<file path="config.mk">
export PLATFORM = ihp-sg13g2
export DESIGN_NAME = pipemem_stage
export DESIGN_NICKNAME = d
export VERILOG_FILES = /design/src/rtl/pipe_pkg.sv /design/src/rtl/pipemwreg.sv /design/src/rtl/pipemem_stage.sv
export SDC_FILE = /design/constraint.sdc
export NUM_CORES = 1
export LEC_CHECK = 0
export ABC_AREA = 1
export BUFFER_PORTS_ARGS = -buffer_cell sg13g2_buf_2
export CAP_MARGIN = 40
export CELL_PAD_IN_SITES_DETAIL_PLACEMENT = 1
export CELL_PAD_IN_SITES_GLOBAL_PLACEMENT = 1
export CORE_MARGIN = 20
export CORE_UTILIZATION = 35
export CTS_CLUSTER_SIZE = 6
export DETAILED_ROUTE_END_ITERATION = 8
export PLACE_DENSITY_LB_ADDON = 0.05
export SYNTH_ARGS = -nofsm -noshare
export SYNTH_HDL_FRONTEND = slang
export SYNTH_SLANG_ARGS = --single-unit
</file>
<file path="constraint.sdc">
create_clock -name clock -period 0.85 [get_ports clock]
set_input_delay 0.17 -clock clock [delete_from_list [all_inputs] [get_ports clock]]
set_output_delay 0.17 -clock clock [all_outputs]
set_load 0.1 [all_outputs]
</file>
<file path="src/rtl/pipe_pkg.sv">
// Shared constants and FSM encoding for the MIPS pipeline MEM stage.
package pipe_pkg;

  localparam int DATA_W          = 32;
  localparam int REG_W           = 5;
  localparam int TIMEOUT_DEFAULT = 16;

  typedef enum logic [1:0] {
    IDLE    = 2'd0,
    BUSY    = 2'd1,
    ABORTED = 2'd2
  } mem_state_e;

  function automatic logic word_aligned(input logic [1:0] lsb);
    return lsb == 2'b00;
  endfunction

endpackage

</file>
<file path="src/rtl/pipemwreg.sv">
// MEM/WB pipeline register; inserts a bubble while the MEM stage is stalled or aborted.
module pipemwreg
  import pipe_pkg::*;
(
  input  logic              clock,
  input  logic              reset,
  input  logic              bubble,
  input  logic              squash,
  input  logic              mwreg,
  input  logic              mm2reg,
  input  logic [REG_W-1:0]  mrn,
  input  logic [DATA_W-1:0] malu,
  input  logic [DATA_W-1:0] mo,
  output logic              wwreg,
  output logic              wm2reg,
  output logic [REG_W-1:0]  wrn,
  output logic [DATA_W-1:0] walu,
  output logic [DATA_W-1:0] wmo
);

  // NOTE: sequential state uses non-blocking assignments so every register samples pre-edge values.
  always_ff @(posedge clock) begin
    if (reset || bubble) begin
      wwreg  <= 1'b0;
      wm2reg <= 1'b0;
      wrn    <= '0;
      walu   <= '0;
      wmo    <= '0;
    end else begin
      // A misaligned access still retires, but must not write the register file.
      wwreg  <= mwreg & ~squash;
      wm2reg <= mm2reg;
      wrn    <= mrn;
      walu   <= malu;
      wmo    <= mo;
    end
  end

endmodule

</file>
<file path="src/rtl/pipemem_stage.sv">
// EXE/MEM register and MEM stage with a req/ack data-memory port and upstream stall.
// Optional access timeout is compiled in with `define PIPEMEM_TIMEOUT_EN.
module pipemem_stage
  import pipe_pkg::*;
#(
  parameter int TIMEOUT = TIMEOUT_DEFAULT
) (
  input  logic              clock,
  input  logic              reset,
  input  logic [DATA_W-1:0] ealu,
  input  logic [DATA_W-1:0] eb,
  input  logic [REG_W-1:0]  ern,
  input  logic              ewreg,
  input  logic              em2reg,
  input  logic              ewmem,
  output logic [DATA_W-1:0] malu,
  output logic [REG_W-1:0]  mrn,
  output logic              mwreg,
  output logic              mm2reg,
  output logic              dmem_req,
  output logic              dmem_we,
  output logic [DATA_W-1:0] dmem_addr,
  output logic [DATA_W-1:0] dmem_wdata,
  input  logic [DATA_W-1:0] dmem_rdata,
  input  logic              dmem_ack,
  output logic              mem_stall,
  output logic              wwreg,
  output logic              wm2reg,
  output logic [DATA_W-1:0] wmo,
  output logic [DATA_W-1:0] walu,
  output logic [REG_W-1:0]  wrn,
  output logic              misalign,
  output logic              timeout_err
);

  logic [DATA_W-1:0] mb;
  logic              mwmem;
  mem_state_e        state, state_nxt;
  logic              is_mem, memop, timeout_hit;

  always_ff @(posedge clock) begin
    if (reset) begin
      malu   <= '0;
      mb     <= '0;
      mrn    <= '0;
      mwreg  <= 1'b0;
      mm2reg <= 1'b0;
      mwmem  <= 1'b0;
    end else if (!mem_stall) begin
      malu   <= ealu;
      mb     <= eb;
      mrn    <= ern;
      mwreg  <= ewreg;
      mm2reg <= em2reg;
      mwmem  <= ewmem;
    end
  end

  assign is_mem     = mm2reg | mwmem;
  assign memop      = is_mem & word_aligned(malu[1:0]);
  assign misalign   = is_mem & ~word_aligned(malu[1:0]);
  assign dmem_req   = memop & (state != ABORTED);
  assign dmem_we    = mwmem;
  assign dmem_addr  = malu;
  assign dmem_wdata = mb;
  // A same-cycle ack completes the access without freezing the pipeline.
  assign mem_stall  = dmem_req & ~dmem_ack;

  always_ff @(posedge clock) begin
    if (reset) state <= IDLE;
    else       state <= state_nxt;
  end

  // NOTE: default next-state assignment first keeps this block free of inferred latches.
  always_comb begin
    state_nxt = state;
    case (state)
      IDLE:    if (dmem_req && !dmem_ack) state_nxt = BUSY;
      BUSY: begin
        if (dmem_ack)         state_nxt = IDLE;
        else if (timeout_hit) state_nxt = ABORTED;
      end
      ABORTED: state_nxt = IDLE;
      default: state_nxt = IDLE;
    endcase
  end

`ifdef PIPEMEM_TIMEOUT_EN
  localparam int CNT_W = $clog2(TIMEOUT + 1);

  // Counts stalled cycles of the current access, including the first request cycle.
  logic [CNT_W-1:0] wait_cnt;

  always_ff @(posedge clock) begin
    if (reset || !mem_stall) wait_cnt <= '0;
    else                     wait_cnt <= wait_cnt + CNT_W'(1);
  end

  assign timeout_hit = (state == BUSY) && (wait_cnt == CNT_W'(TIMEOUT - 1));

  always_ff @(posedge clock) begin
    if (reset)                     timeout_err <= 1'b0;
    else if (state_nxt == ABORTED) timeout_err <= 1'b1;
  end
`else
  logic cfg_unused;
  assign cfg_unused  = |TIMEOUT;
  assign timeout_hit = 1'b0;
  assign timeout_err = 1'b0;
`endif

  pipemwreg u_mwreg (
    .clock  (clock),
    .reset  (reset),
    .bubble (mem_stall | (state == ABORTED)),
    .squash (misalign),
    .mwreg  (mwreg),
    .mm2reg (mm2reg),
    .mrn    (mrn),
    .malu   (malu),
    .mo     ((dmem_req && dmem_ack) ? dmem_rdata : '0),
    .wwreg  (wwreg),
    .wm2reg (wm2reg),
    .wrn    (wrn),
    .walu   (walu),
    .wmo    (wmo)
  );

endmodule

</file>
# [Word-level counts from Yosys, hierarchy flattened]
# Index checks and enable logic that the tools add are counted.
[word_totals] regBits=145 word_cells=39
[classes] eq_ne=5 n_mux=3 bitwise_logic=11 reduce_logical=8
[op_table] operator="2-bit inequality test (second input constant)" n=3
[op_table] operator="1-bit bitwise AND" n=5
[op_table] operator="2-bit logical NOT" n=2
[op_table] operator="2-bit two-way mux" n=2
[op_table] operator="1-bit NOT" n=4
[op_table] operator="2-bit one-hot mux with 2 select lines" n=1
[op_table] operator="2-bit by 1-bit == test with 1-bit output (second input constant)" n=1
[op_table] operator="2-bit == test (second input constant)" n=1
[op_table] operator="1-bit logical AND" n=2
[op_table] operator="1-bit bitwise OR" n=2
[op_table] operator="2-bit AND reduction" n=1
[op_table] operator="2-bit OR reduction" n=1
[op_table] operator="1-bit logical NOT" n=1
[op_table] operator="1-bit logical OR" n=1

# [Logic depth before layout (Yosys ltp)]
# Gate-level depths: netlist (run 1).
[depth] depth_word=7 ltp_mapped=9 mapped_depth_nobuf=6

# [Modules after synthesis]
# From an unflattened synthesis (run 1), not the netlist that was laid out.
[hier_totals] hier_cells=700 hier_area_um2=12098.4
[modules_own_cells] module="pipemem_stage" n_inst=1 cells_per_inst=544 area_per_inst_um2=7308.4
[modules_own_cells] module="pipemwreg" n_inst=1 cells_per_inst=156 area_per_inst_um2=4790.0

# [Worst setup path before layout (run 1)]
# No wires, ideal clock.
[synth_path] path_type="reg2reg" start="register malu[0], in the netlist dmem_addr[0]" end="register u_mwreg.wwreg" setup_ps=155 arrival_ps=1617 t_required_ps=695 slack_ps=-923 stages_incl_launch_ff=6 synth_period_minus_slack_ps=1773 path_cell_list="dfrbpq_1 -> nor2_2 -> buf_8 -> buf_1 -> a21oi_1 -> nor3_1"
[synth_between] word_cells_on_any_way=10 classes_between="bitwise (8); reduce/logical (2)"
[synth_rtl] element="start: declaration" line_no="pipemem_stage.sv:16" rtl="output logic [DATA_W-1:0] malu,"
[synth_rtl] element="start signal: assignment" line_no="pipemem_stage.sv:50" rtl="malu <= ealu;"
[synth_rtl] element="2-bit logical NOT" line_no="pipe_pkg.sv:15" rtl="return lsb == 2'b00;"
[synth_rtl] element="1-bit NOT" line_no="pipemem_stage.sv:61" rtl="assign misalign = is_mem & ~word_aligned(malu[1:0]);"
[synth_rtl] element="1-bit bitwise AND" line_no="pipemem_stage.sv:61"
[synth_rtl] element="net misalign" line_no="pipemem_stage.sv:32" rtl="output logic misalign,"
[synth_rtl] element="1-bit NOT" line_no="pipemwreg.sv:31" rtl="wwreg <= mwreg & ~squash;"
[synth_rtl] element="1-bit bitwise AND" line_no="pipemwreg.sv:31"
[synth_rtl] element="end signal: assignment" line_no="pipemwreg.sv:31"
[synth_rtl] element="end: declaration" line_no="pipemwreg.sv:14" rtl="output logic wwreg,"
# The timed path passes the listed nets, and every way through them passes these cells.
# A chain may end at the register's enable or synchronous reset.

# [Worst setup path after layout (run 1)]
[layout_path] start="register malu[1], in the netlist dmem_addr[1]" end="output port mem_stall"
[layout_between] elab_chain_cells=4
[layout_rtl] element="2-bit logical NOT" line_no="pipe_pkg.sv:15"
[layout_rtl] element="1-bit bitwise AND" line_no="pipemem_stage.sv:60" rtl="assign memop = is_mem & word_aligned(malu[1:0]);"
[layout_rtl] element="1-bit bitwise AND" line_no="pipemem_stage.sv:62" rtl="assign dmem_req = memop & (state != ABORTED);"
[layout_rtl] element="1-bit bitwise AND" line_no="pipemem_stage.sv:67" rtl="assign mem_stall = dmem_req & ~dmem_ack;"
[layout_rtl] element="end: declaration" line_no="pipemem_stage.sv:26" rtl="output logic mem_stall,"
# No other way between the ends.

==> impl_results.md, run 1 <==
* Main synth FF type: dfrbpq_1
* HP Class: in2reg
* CTS root buf: buf_8
* CTS tree: built
* I/O Buffers at 284
* Cells after synthesis at 658
* Arr. time, crit path at 1.15 ns
* GR peak layer: Metal2
* Clock Pin Slew Worst Setup and Hold Paths at 0.03 ns
* Total chip power at 24.0 mW
* Status: finished, violations left
* CP Class: reg2out
* Crit end category: primary output
* GRT Total Usage at 10.0%
* Clk Latency, worst-skew pair at 0.37 ns
* Area share of and/or/nand/nor cells after synthesis at 29.1%
* Critical path required time at 0.68 ns
* Worst VDD drop at 13200 uV
* Pwr dens at 1010 nW/um^2
* Initial DRC Count at 353
* Netlist cell types at 23
* Failing checks: fanout limit, setup timing
* # IOs at 286
* Die Ht at 222 um
* Slew headroom at 92.4%
* Clock Skews at 0.0111 ns
* Die area at 49400 sq um
* Pre-Repair DR Iteration Count at 5
* Hold slack at 0.0279 ns
* Post-synthesis sequential area ratio at 60.2%
* Vias in the first global route at 6556
* Metal2 GRT Util at 26.8%
* Tcrit/Tclk final at 155%
* Max Cap Violations at 0
* Core area at 32300 sq um
* Final Hold Vio Count at 0
* PnR worst setup slack at -0.466 ns
* Most common cell on crit path: buf_16
* Tap Count at 0
* Fmax at 760 MHz
* Routed wire per std cell at 35.0 um
* First-pass GRT wire length at 54100 um
* CP Launch Type: register
* Die Width at 222 um
* Max Fanout on Critical Path at 3
* Initial antenna violation count at 0
* R2r setup slk at -0.44 ns
* RSZ-0062 raised after global routing: yes
* Routability cong. at 0.565
* Post-synthesis xor/xnor area fraction at 0%
* Mapped Area at 11600 sq um
* Hpwl dp at 24800 um
* # H-tree levels at 5
* Vias at 6445
* Min cycle time layout at 1.32 ns
* Antenna Cells at 0
* Antenna Nets Post-Route at 0
* Crit path largest cell delay at 0.20 ns
* Final setup fails at 223
* Initial Util at 36.0%
* Max-fanout violation count at 1
* Crit-path cells: nor2_2 > nand3_1 > buf_4 > buf_16 > inv_16 > buf_16
* Pleak at 742 nW
* Via density at 5.10
* Clk sinks at 143
* Metal3 usage at 14.6%
* FILL cells at 1755
* Largest net degree at the start of global routing at 17
* Slew of the pin with the lowest slew margin at 0.190 ns
* Max Buffers Root-to-Sink at 3
* Yosys reg bits at 143
* Setup TNS at -48.48 ns
* Remaining Overflow, GRT at 0
* Crit path buf inv count at 4
* Slowest CP cell: dfrbpq_2
* Final nets at 1358
* Syn Area/Cell at 17.7 sq um
* Warning count from the yosys run at 1
* # DRC at 0
* Final WL at 44300 um
* FP Rows at 47
* Max-slew violations at 0
* Share of layout cells above drive strength 1 at 50.6%
* Largest family of logic cells by synthesized area: simple AND/OR/NAND/NOR gates
* Num CTS Buffers at 49
* Area grow syn2layout at 103%
* Global routing usage on Metal4 at 0.00898%
* CP top delay family: buffers and inverters
* Mux share of post-synthesis cell area at 0%
* Compound-Gate Fraction of Synth Area at 0.0780%
## registers in the layout, indices dropped and copies added, names as in the netlist
name and count:
u_mwreg.wrn 5, u_mwreg.wmo 32, mrn 5, dmem_addr 32
u_mwreg.wm2reg 1, u_mwreg.wwreg 1, dmem_we 1, mwreg 1
dmem_wdata 32, u_mwreg.walu 32, mm2reg 1
## cells by family after synthesis
kind of cell	after synthesis
buffers and inverters	153
other	2
AOI/OAI and AO/OA	1
and+or+nand+nor	359
DFF	143
## path summary, 6_finish.rpt
path | startpoint | to | cells after the start
hold / removal | eb[27] | dmem_wdata[27] | 3
setup / recovery | dmem_addr[1] | mem_stall | 6
setup reg to reg | mm2reg | u_mwreg.walu[8] | 11
hold reg to reg | mrn[4] | u_mwreg.wrn[4] | 2
## layout by cell type (no fill, tap or decap)
master           n
tielo            1
nand2b_2        11
buf_1           66
nand2b_1        57
nand2_1         70
dlygate4sd3_1   46
dfrbpq_2       124
nand3_1          2
buf_16          92
nor2b_1         65
buf_2          118
tiehi          143
nor2_1           1
nor2b_2         39
inv_4            1
nand4_1         70
nor3_2           1
inv_16           1
inv_1           85
inv_8            1
dfrbpq_1        19
a21oi_2          1
inv_2            1
nand2_2          3
buf_8          198
nor2_2          40
buf_4            8
## synth_stat cells (2+ instances only)
| master | instances | area [sq um] |
|---|---|---|
| buf_1 | 58 | 421 |
| buf_2 | 4 | 36.3 |
| buf_4 | 8 | 116 |
| buf_8 | 8 | 189 |
| dfrbpq_1 | 143 | 7010 |
| inv_1 | 71 | 386 |
| inv_2 | 2 | 14.5 |
| nand2_1 | 71 | 515 |
| nand2_2 | 2 | 21.8 |
| nand2b_1 | 58 | 526 |
| nand2b_2 | 10 | 145 |
| nand3_1 | 2 | 18.1 |
| nand4_1 | 70 | 762 |
| nor2_1 | 4 | 29.0 |
| nor2_2 | 37 | 403 |
| nor2b_1 | 100 | 907 |
| nor2b_2 | 4 | 50.8 |
## cell type report
class | instances | area, sq um | area share (%)
timing repair buffer | 479 | 9760 | 41.3
sequential | 143 | 7230 | 30.6
multi-input combinational | 360 | 3560 | 15.1
clock buffer | 49 | 1500 | 6.37
tie | 144 | 1050 | 4.42
inverter | 74 | 452 | 1.91
clock inverter | 15 | 81.6 | 0.346
## power by group
group          internal (mW)  switching (mW)
clock                   5.63            2.73
combinational           2.57            3.01
sequential              9.70           0.318
total                   17.9            6.06
## worst reg2reg max path, stage by stage (launching register included)
cell      delay (ns)
dfrbpq_2        0.20
inv_4           0.03
nand2_2         0.07
nand3_1         0.09
buf_4           0.13
buf_1           0.10
buf_8           0.08
buf_8           0.09
nand2_2         0.10
buf_16          0.12
buf_16          0.08
nor2_2          0.08
## layer usage
layer	routed length [um]	vias up	part of all wire, %
Metal2	25700	3101	58
Metal4	1150	0	2.6
Metal1	-	3194	-
Metal3	17400	150	39
Metal5	0	-	0
## metrics by stage
stage / setup slack [ns] / util (%) / instances / area [sq um]
floorplan: -0.299 / - / 800 / 13100
global placement: -0.149 / 49.3 / 1093 / 15900
detailed placement: -0.406 / 49.4 / 1097 / 16000
CTS: -0.426 / 68.1 / 1222 / 22000
global route: -0.552 / 73.1 / 1264 / 23600
finish: -0.466 / 73.1 / 1264 / 23600
## repair_timing
item | in CTS | in global routing
hold endpoints to repair | 36 | 10
hold buffers | 36 | 10
endpoints found under the setup margin | 321 | 321
pin swaps | 4 | 21
gates resized for setup | 500 | 144
setup buffers | 41 | 42
No activity file was read; power rests on OpenSTA's default activity.
==> run 2: changes to the inputs <==
Clock period 0.85 ns to 1.4 ns, I/O delays scaled along.
==> run 2 against run 1 <==
  * The run ends with fanout limit unresolved
  * Total power decreased by 46%
  * Sequential power fell by 41%
  * Worst hold slack better by 0.033 ns
  * Register-to-register slack better by 0.60 ns
  * First-iteration DRC count shrank 46%
  * Clock skew is 0.0055 ns lower
  * Sequential cell count unchanged
  * Core utilization fell by 21 points
  * Largest cell class is now sequential cells
  * Largest power group unchanged
==> impl_results.md, run 2 (synthesis results as in run 1) <==
* HP Class: in2reg
* Antenna Cells at 0
* Share of layout cells above drive strength 1 at 35.6%
* PnR worst setup slack at 0.0721 ns
* R2r endpoint: dmem_wdata[2]
* I/O Buffers at 284
* Metal2 WL at 16500 um
* Final setup fails at 0
* # IOs at 286
* Sw power at 3.17 mW
* Reg2reg start: mm2reg
* Fmax at 753 MHz
* Clock power frac at 37.8%
* Hold slack at 0.0612 ns
* Max Fanout on Critical Path at 5
* Final nets at 1242
* Slew headroom at 90.5%
* Pre-Repair DR Iteration Count at 4
* CP Launch Type: register
* Hpwl dp at 24500 um
* Worst hold path stage count at 2
* Initial antenna violation count at 0
* Critical path required time at 1.12 ns
* Area grow syn2layout at 44.6%
* Initial DRC Count at 191
* Largest net degree at the start of global routing at 17
* Via density at 4.52
* Remaining Overflow, GRT at 0
* # H-tree levels at 5
* Final Hold Vio Count at 0
* Slew of the pin with the lowest slew margin at 0.238 ns
* DR WL Metal4 at 170 um
* Die Ht at 222 um
* Arr. time, crit path at 1.05 ns
* Routed wire per std cell at 26.0 um
* Max Cap Violations at 0
* Min-Delay Endpoint: u_mwreg.wmo[2]
* Vias at 5187
* Max Buffers Root-to-Sink at 3
* Sw Share at 24.5%
* Worst Hold Launch: dmem_rdata[2]
* Clock Skews at 0.00568 ns
* Max-fanout violation count at 1
* Die Width at 222 um
* Num CTS Buffers at 49
* Vias in the first global route at 5656
* Sequential fraction of design power at 45.6%
* Combinational share of power at 16.6%
* Clock Pin Slew Worst Setup and Hold Paths at 0.03 ns
* Max-slew violations at 0
* Tcrit/Tclk final at 94.9%
* Initial Util at 36.0%
* R2r setup slk at 0.16 ns
* Die area at 49400 sq um
* Most common cell after layout, fill and taps aside: buf_2
* First-pass GRT wire length at 42600 um
* FP Rows at 47
* Hold buffer count at CTS at 0
* Wire length on Metal3 at 13100 um
* Clk sinks at 143
* Clk Latency, worst-skew pair at 0.37 ns
* Total chip power at 12.9 mW
* Status: finished, violations left
* CTS tree: built
* GRT Total Usage at 7.94%
* Min cycle time layout at 1.33 ns
* CTS root buf: buf_8
* Commonest cells after routing, fill and taps aside: buf_2 (289), tiehi (143), dfrbpq_1 (139)
* Antenna Nets Post-Route at 0
* Crit end category: primary output
* Final WL at 29800 um
* Pwr dens at 770 nW/um^2
* Int Pwr at 9.78 mW
* # DRC at 0
* Worst VDD drop at 15600 uV
* CP Class: reg2out
* Routability cong. at 0.565
* Pleak at 978 nW
* Core area at 32300 sq um
* Place WS at 0.129 ns
* Failing checks: fanout limit
* Reg2reg path depth at 9
* Tap Count at 0
run 2: cell count changes in the layout (fill, tap and decap cells not counted), moves of 46 or more:
| cell | previous run | this run |
|---|---|---|
| buf_16 | 92 | 19 |
| buf_2 | 118 | 289 |
| buf_8 | 198 | 37 |
| dfrbpq_1 | 19 | 139 |
| dfrbpq_2 | 124 | 4 |
| dlygate4sd3_1 | 46 | 0 |
run 2: worst max-delay path by stage:
stage	end	start	slack (ns)
3_3_place_gp	mwreg	dmem_ack	0.17
4_1_cts	misalign	dmem_addr[1]	0.003
3_5_place_dp	dmem_addr[10]	dmem_ack	0.13
2_1_floorplan	misalign	dmem_addr[0]	0.11
6_report	mem_stall	dmem_addr[0]	0.07
5_1_grt	mem_stall	dmem_addr[0]	-0.03
run 2: critical path, cell delays in order, from the launching register on:
cell and delay [ns]:
dfrbpq_2 0.20, nor2_2 0.11, nand3_1 0.13, buf_4 0.13, inv_8 0.03, buf_16 0.08
run 2: power groups by stage:
| stage | Sequential [mW] | Combinational [mW] | Clock, mW |
|---|---|---|---|
| global placement | 5.94 | 2.15 | 0 |
| CTS | 5.90 | 2.16 | 4.98 |
| finish | 5.90 | 2.15 | 4.89 |
| detailed placement | 5.95 | 2.15 | 0 |
| global route | 5.92 | 2.28 | 5.19 |
| floorplan | 6.75 | 0.848 | 0 |
run 2: per-stage QoR:
| step | utilization [%] | std cells | cell area [sq um] | TNS [ns] |
|---|---|---|---|---|
| after floorplan | - | 800 | 12700 | 0 |
| final | 52.1 | 1148 | 16800 | 0 |
| after global placement | 46.9 | 1074 | 15100 | 0 |
| after detailed placement | 46.9 | 1074 | 15100 | 0 |
| after global routing | 52.1 | 1148 | 16800 | -0.0286 |
| after CTS | 51.9 | 1143 | 16800 | 0 |
run 2: what timing repair did:
| item | 4_1_cts | 5_1_grt |
|---|---|---|
| resized for setup | 1 | 4 |
| endpoints found under the setup margin | 2 | 3 |
| cloned | 0 | 0 |
| setup buffers | 5 | 5 |
| pin swaps | 2 | 2 |
run 2: metal layers:
| layer | GRT usage [%] | share of wire [%] |
|---|---|---|
| Metal5 | 0 | 0 |
| Metal2 | 19.9 | 55 |
| Metal4 | 0 | 0.57 |
| Metal3 | 12.7 | 44 |
run 2: layout make-up:
cell class / count / area (sq um)
fill: 2237 / 15500
sequential: 143 / 7010
multi-input combinational: 360 / 3400
timing repair buffer: 363 / 3350
clock buffer: 49 / 1500
tie: 144 / 1050
inverter: 74 / 425
clock inverter: 15 / 81.6
==> run 3: changes to the inputs <==
Settings changed: SYNTH_HIERARCHICAL from default to 1.
==> run 3 against run 2 <==
  * The run still ends with fanout limit unresolved
  * Die area up 3.3%
  * Clock power about the same
  * Core utilization decreased by 1.2 points
  * Worst setup slack gained 0.031 ns
  * Wire length up 4.3%
  * Combinational power increased by 2%
  * Cell count increased by 3.3%
  * Global-route usage is 0.14 points higher
  * Worst hold slack better by 0.0081 ns
  * Register-to-register slack got worse by 0.02 ns
  * Largest power group unchanged
==> impl_results.md, run 3 <==
* Clock Pin Slew Worst Setup and Hold Paths at 0.03 ns
* First-pass GRT wire length at 45800 um
* Antenna Cells at 0
* Hold buffer count at CTS at 0
* Clock Skews at 0.00445 ns
* Routability cong. at 0.579
* Cell taking the most area after synthesis: dfrbpq_1
* Vias in the first global route at 6020
* Initial DRC Count at 176
* RSZ-0062 raised after global routing: no
* Post-synth top area share at 57.9%
* Most common cell after layout, fill and taps aside: buf_2
* CTS tree: built
* Slew of the pin with the lowest slew margin at 0.252 ns
* Count leader, synth: dfrbpq_1
* Vias at 5466
* Fmax at 771 MHz
* Remaining Overflow, GRT at 0
* Final nets at 1280
* # IOs at 286
* Min cycle time layout at 1.30 ns
* Total chip power at 13.0 mW
* CP Launch Point: mm2reg
* CP Class: reg2out
* Max Buffers Root-to-Sink at 3
* GRT Total Usage at 8.08%
* Reg2reg start: mm2reg
* Core area at 33700 sq um
* Status: finished, violations left
* Post-synthesis sequential area ratio at 57.9%
* Dominant cells by area after synthesis: dfrbpq_1 (58%), nor2_1 (8.2%), nor2b_2 (7.2%)
* Clk sinks at 143
* Failing checks: fanout limit
* PnR worst setup slack at 0.103 ns
* Routed wire per std cell at 26.2 um
* # DRC at 0
* Cell Count, Final, Fillers Out at 1186
* Main synth FF type: dfrbpq_1
* Pleak at 1040 nW
* Pwr dens at 761 nW/um^2
* Crit end category: primary output
* Largest net degree at the start of global routing at 17
* Hpwl dp at 25300 um
* Clk Latency, worst-skew pair at 0.37 ns
* Setup TNS at 0 ns
* Fin util at 50.8%
* Slew headroom at 90.0%
* Max Fanout on Critical Path at 5
* Place WS at 0.124 ns
* Hold slack at 0.0693 ns
* Initial Util at 35.9%
* Antenna Nets Post-Route at 0
* I/O Buffers at 284
* Netlist cell types at 21
* R2r setup slk at 0.14 ns
* FILL cells at 2339
* Die area at 51000 sq um
* Cells after synthesis at 700
* Area taken by multi-input logic gates at 3590 sq um
* Seq. cell area at 7010 sq um
* Die Width at 226 um
* Post-Layout Inst Area at 17100 sq um
* CP endpoint: mem_stall
* Area grow syn2layout at 41.5%
* R2r endpoint: dmem_wdata[28]
* Syn Area/Cell at 17.3 sq um
* Final WL at 31100 um
* Share of layout cells above drive strength 1 at 37.4%
* Pre-Repair DR Iteration Count at 4
* Num CTS Buffers at 49
* Arr. time, crit path at 1.02 ns
* FP Rows at 48
* Yosys reg bits at 143
* Commonest cells after routing, fill and taps aside: buf_2 (293), tiehi (143), dfrbpq_1 (139)
* Post-DP Area at 15500 sq um
* Via density at 4.61
* Reg2reg path depth at 10
* HP Class: in2reg
* # H-tree levels at 5
* Final setup fails at 0
* Max-fanout violation count at 1
* Mapped Area at 12100 sq um
* Cells after DPL at 1118
* Worst VDD drop at 31900 uV
* CP Launch Type: register
* Final Hold Vio Count at 0
* Max Cap Violations at 0
* Post-synth top cells: dfrbpq_1 (143), nor2_1 (136), nand2_1 (76)
* Die Ht at 226 um
* Warning count from the yosys run at 4
* Max-slew violations at 0
* Critical path required time at 1.12 ns
* Tap Count at 0
* Tcrit/Tclk final at 92.6%
* CTS root buf: buf_8
* Initial antenna violation count at 0
[run 3: cell types whose count changed in the layout (fill, tap and decap cells not counted), moves of 10 or more]
cell,delta
nor2b_1,-65
nor2_2,-34
nor2b_2,+65
nor2_1,+132
nand2b_1,-58
nand2b_2,-10
buf_1,-12
[run 3: area by class of cell]
class | instances | share of cell area, %
clock buffer | 49 | 8.78
clock inverter | 15 | 0.477
inverter | 78 | 2.56
multi-input combinational | 394 | 21.0
sequential | 143 | 41.0
tie | 144 | 6.10
timing repair buffer | 363 | 20.2
[run 3: kinds of logic after synthesis]
group	synth area share, %
AOI/OAI and AO/OA	0.0750
buffers and inverters	12.3
DFF	57.9
other	0.180
and+or+nand+nor	29.5
[run 3: timing repair]
item / 4_1_cts / 5_1_grt
endpoints found under the hold margin: 0 / 0
pin swaps: 1 / 2
resized for setup: 3 / 2
setup buffers: 1 / 3
setup endpoints to repair: 1 / 10
[run 3: critical path, cell delays in order (launching register included)]
cell and delay, ns:
dfrbpq_2 0.19, inv_1 0.07, nand2_2 0.06, nand2_2 0.07, nor2_2 0.09, buf_8 0.10
buf_16 0.08
[run 3: power breakdown]
| group | switching [mW] | total, mW | internal [mW] |
|---|---|---|---|
| clock network | 1.50 | 4.92 | 3.42 |
| registers | 0.0948 | 5.92 | 5.82 |
| logic | 1.64 | 2.20 | 0.563 |
[run 3: routing by layer]
| layer | share of wire, % | global-route usage, % | wire length (um) |
|---|---|---|---|
| Metal2 | 54 | 19.5 | 16700 |
| Metal5 | 0 | 0 | 0 |
| Metal4 | 0.24 | 0 | 75 |
| Metal3 | 46 | 13.5 | 14400 |
[run 3: how the worst min path moves through the flow]
stage                     startpoint        endpoint  slack (ns)  depth (start not counted)
after floorplan              ealu[0]    dmem_addr[0]        0.38                          1
after global placement        mm2reg  u_mwreg/wm2reg        0.28                          1
after detailed placement      mm2reg  u_mwreg/wm2reg        0.29                          1
after CTS                    ealu[0]    dmem_addr[0]        0.04                          2
after global routing         ealu[0]    dmem_addr[0]        0.04                          2
final                        ealu[0]    dmem_addr[0]        0.07                          2
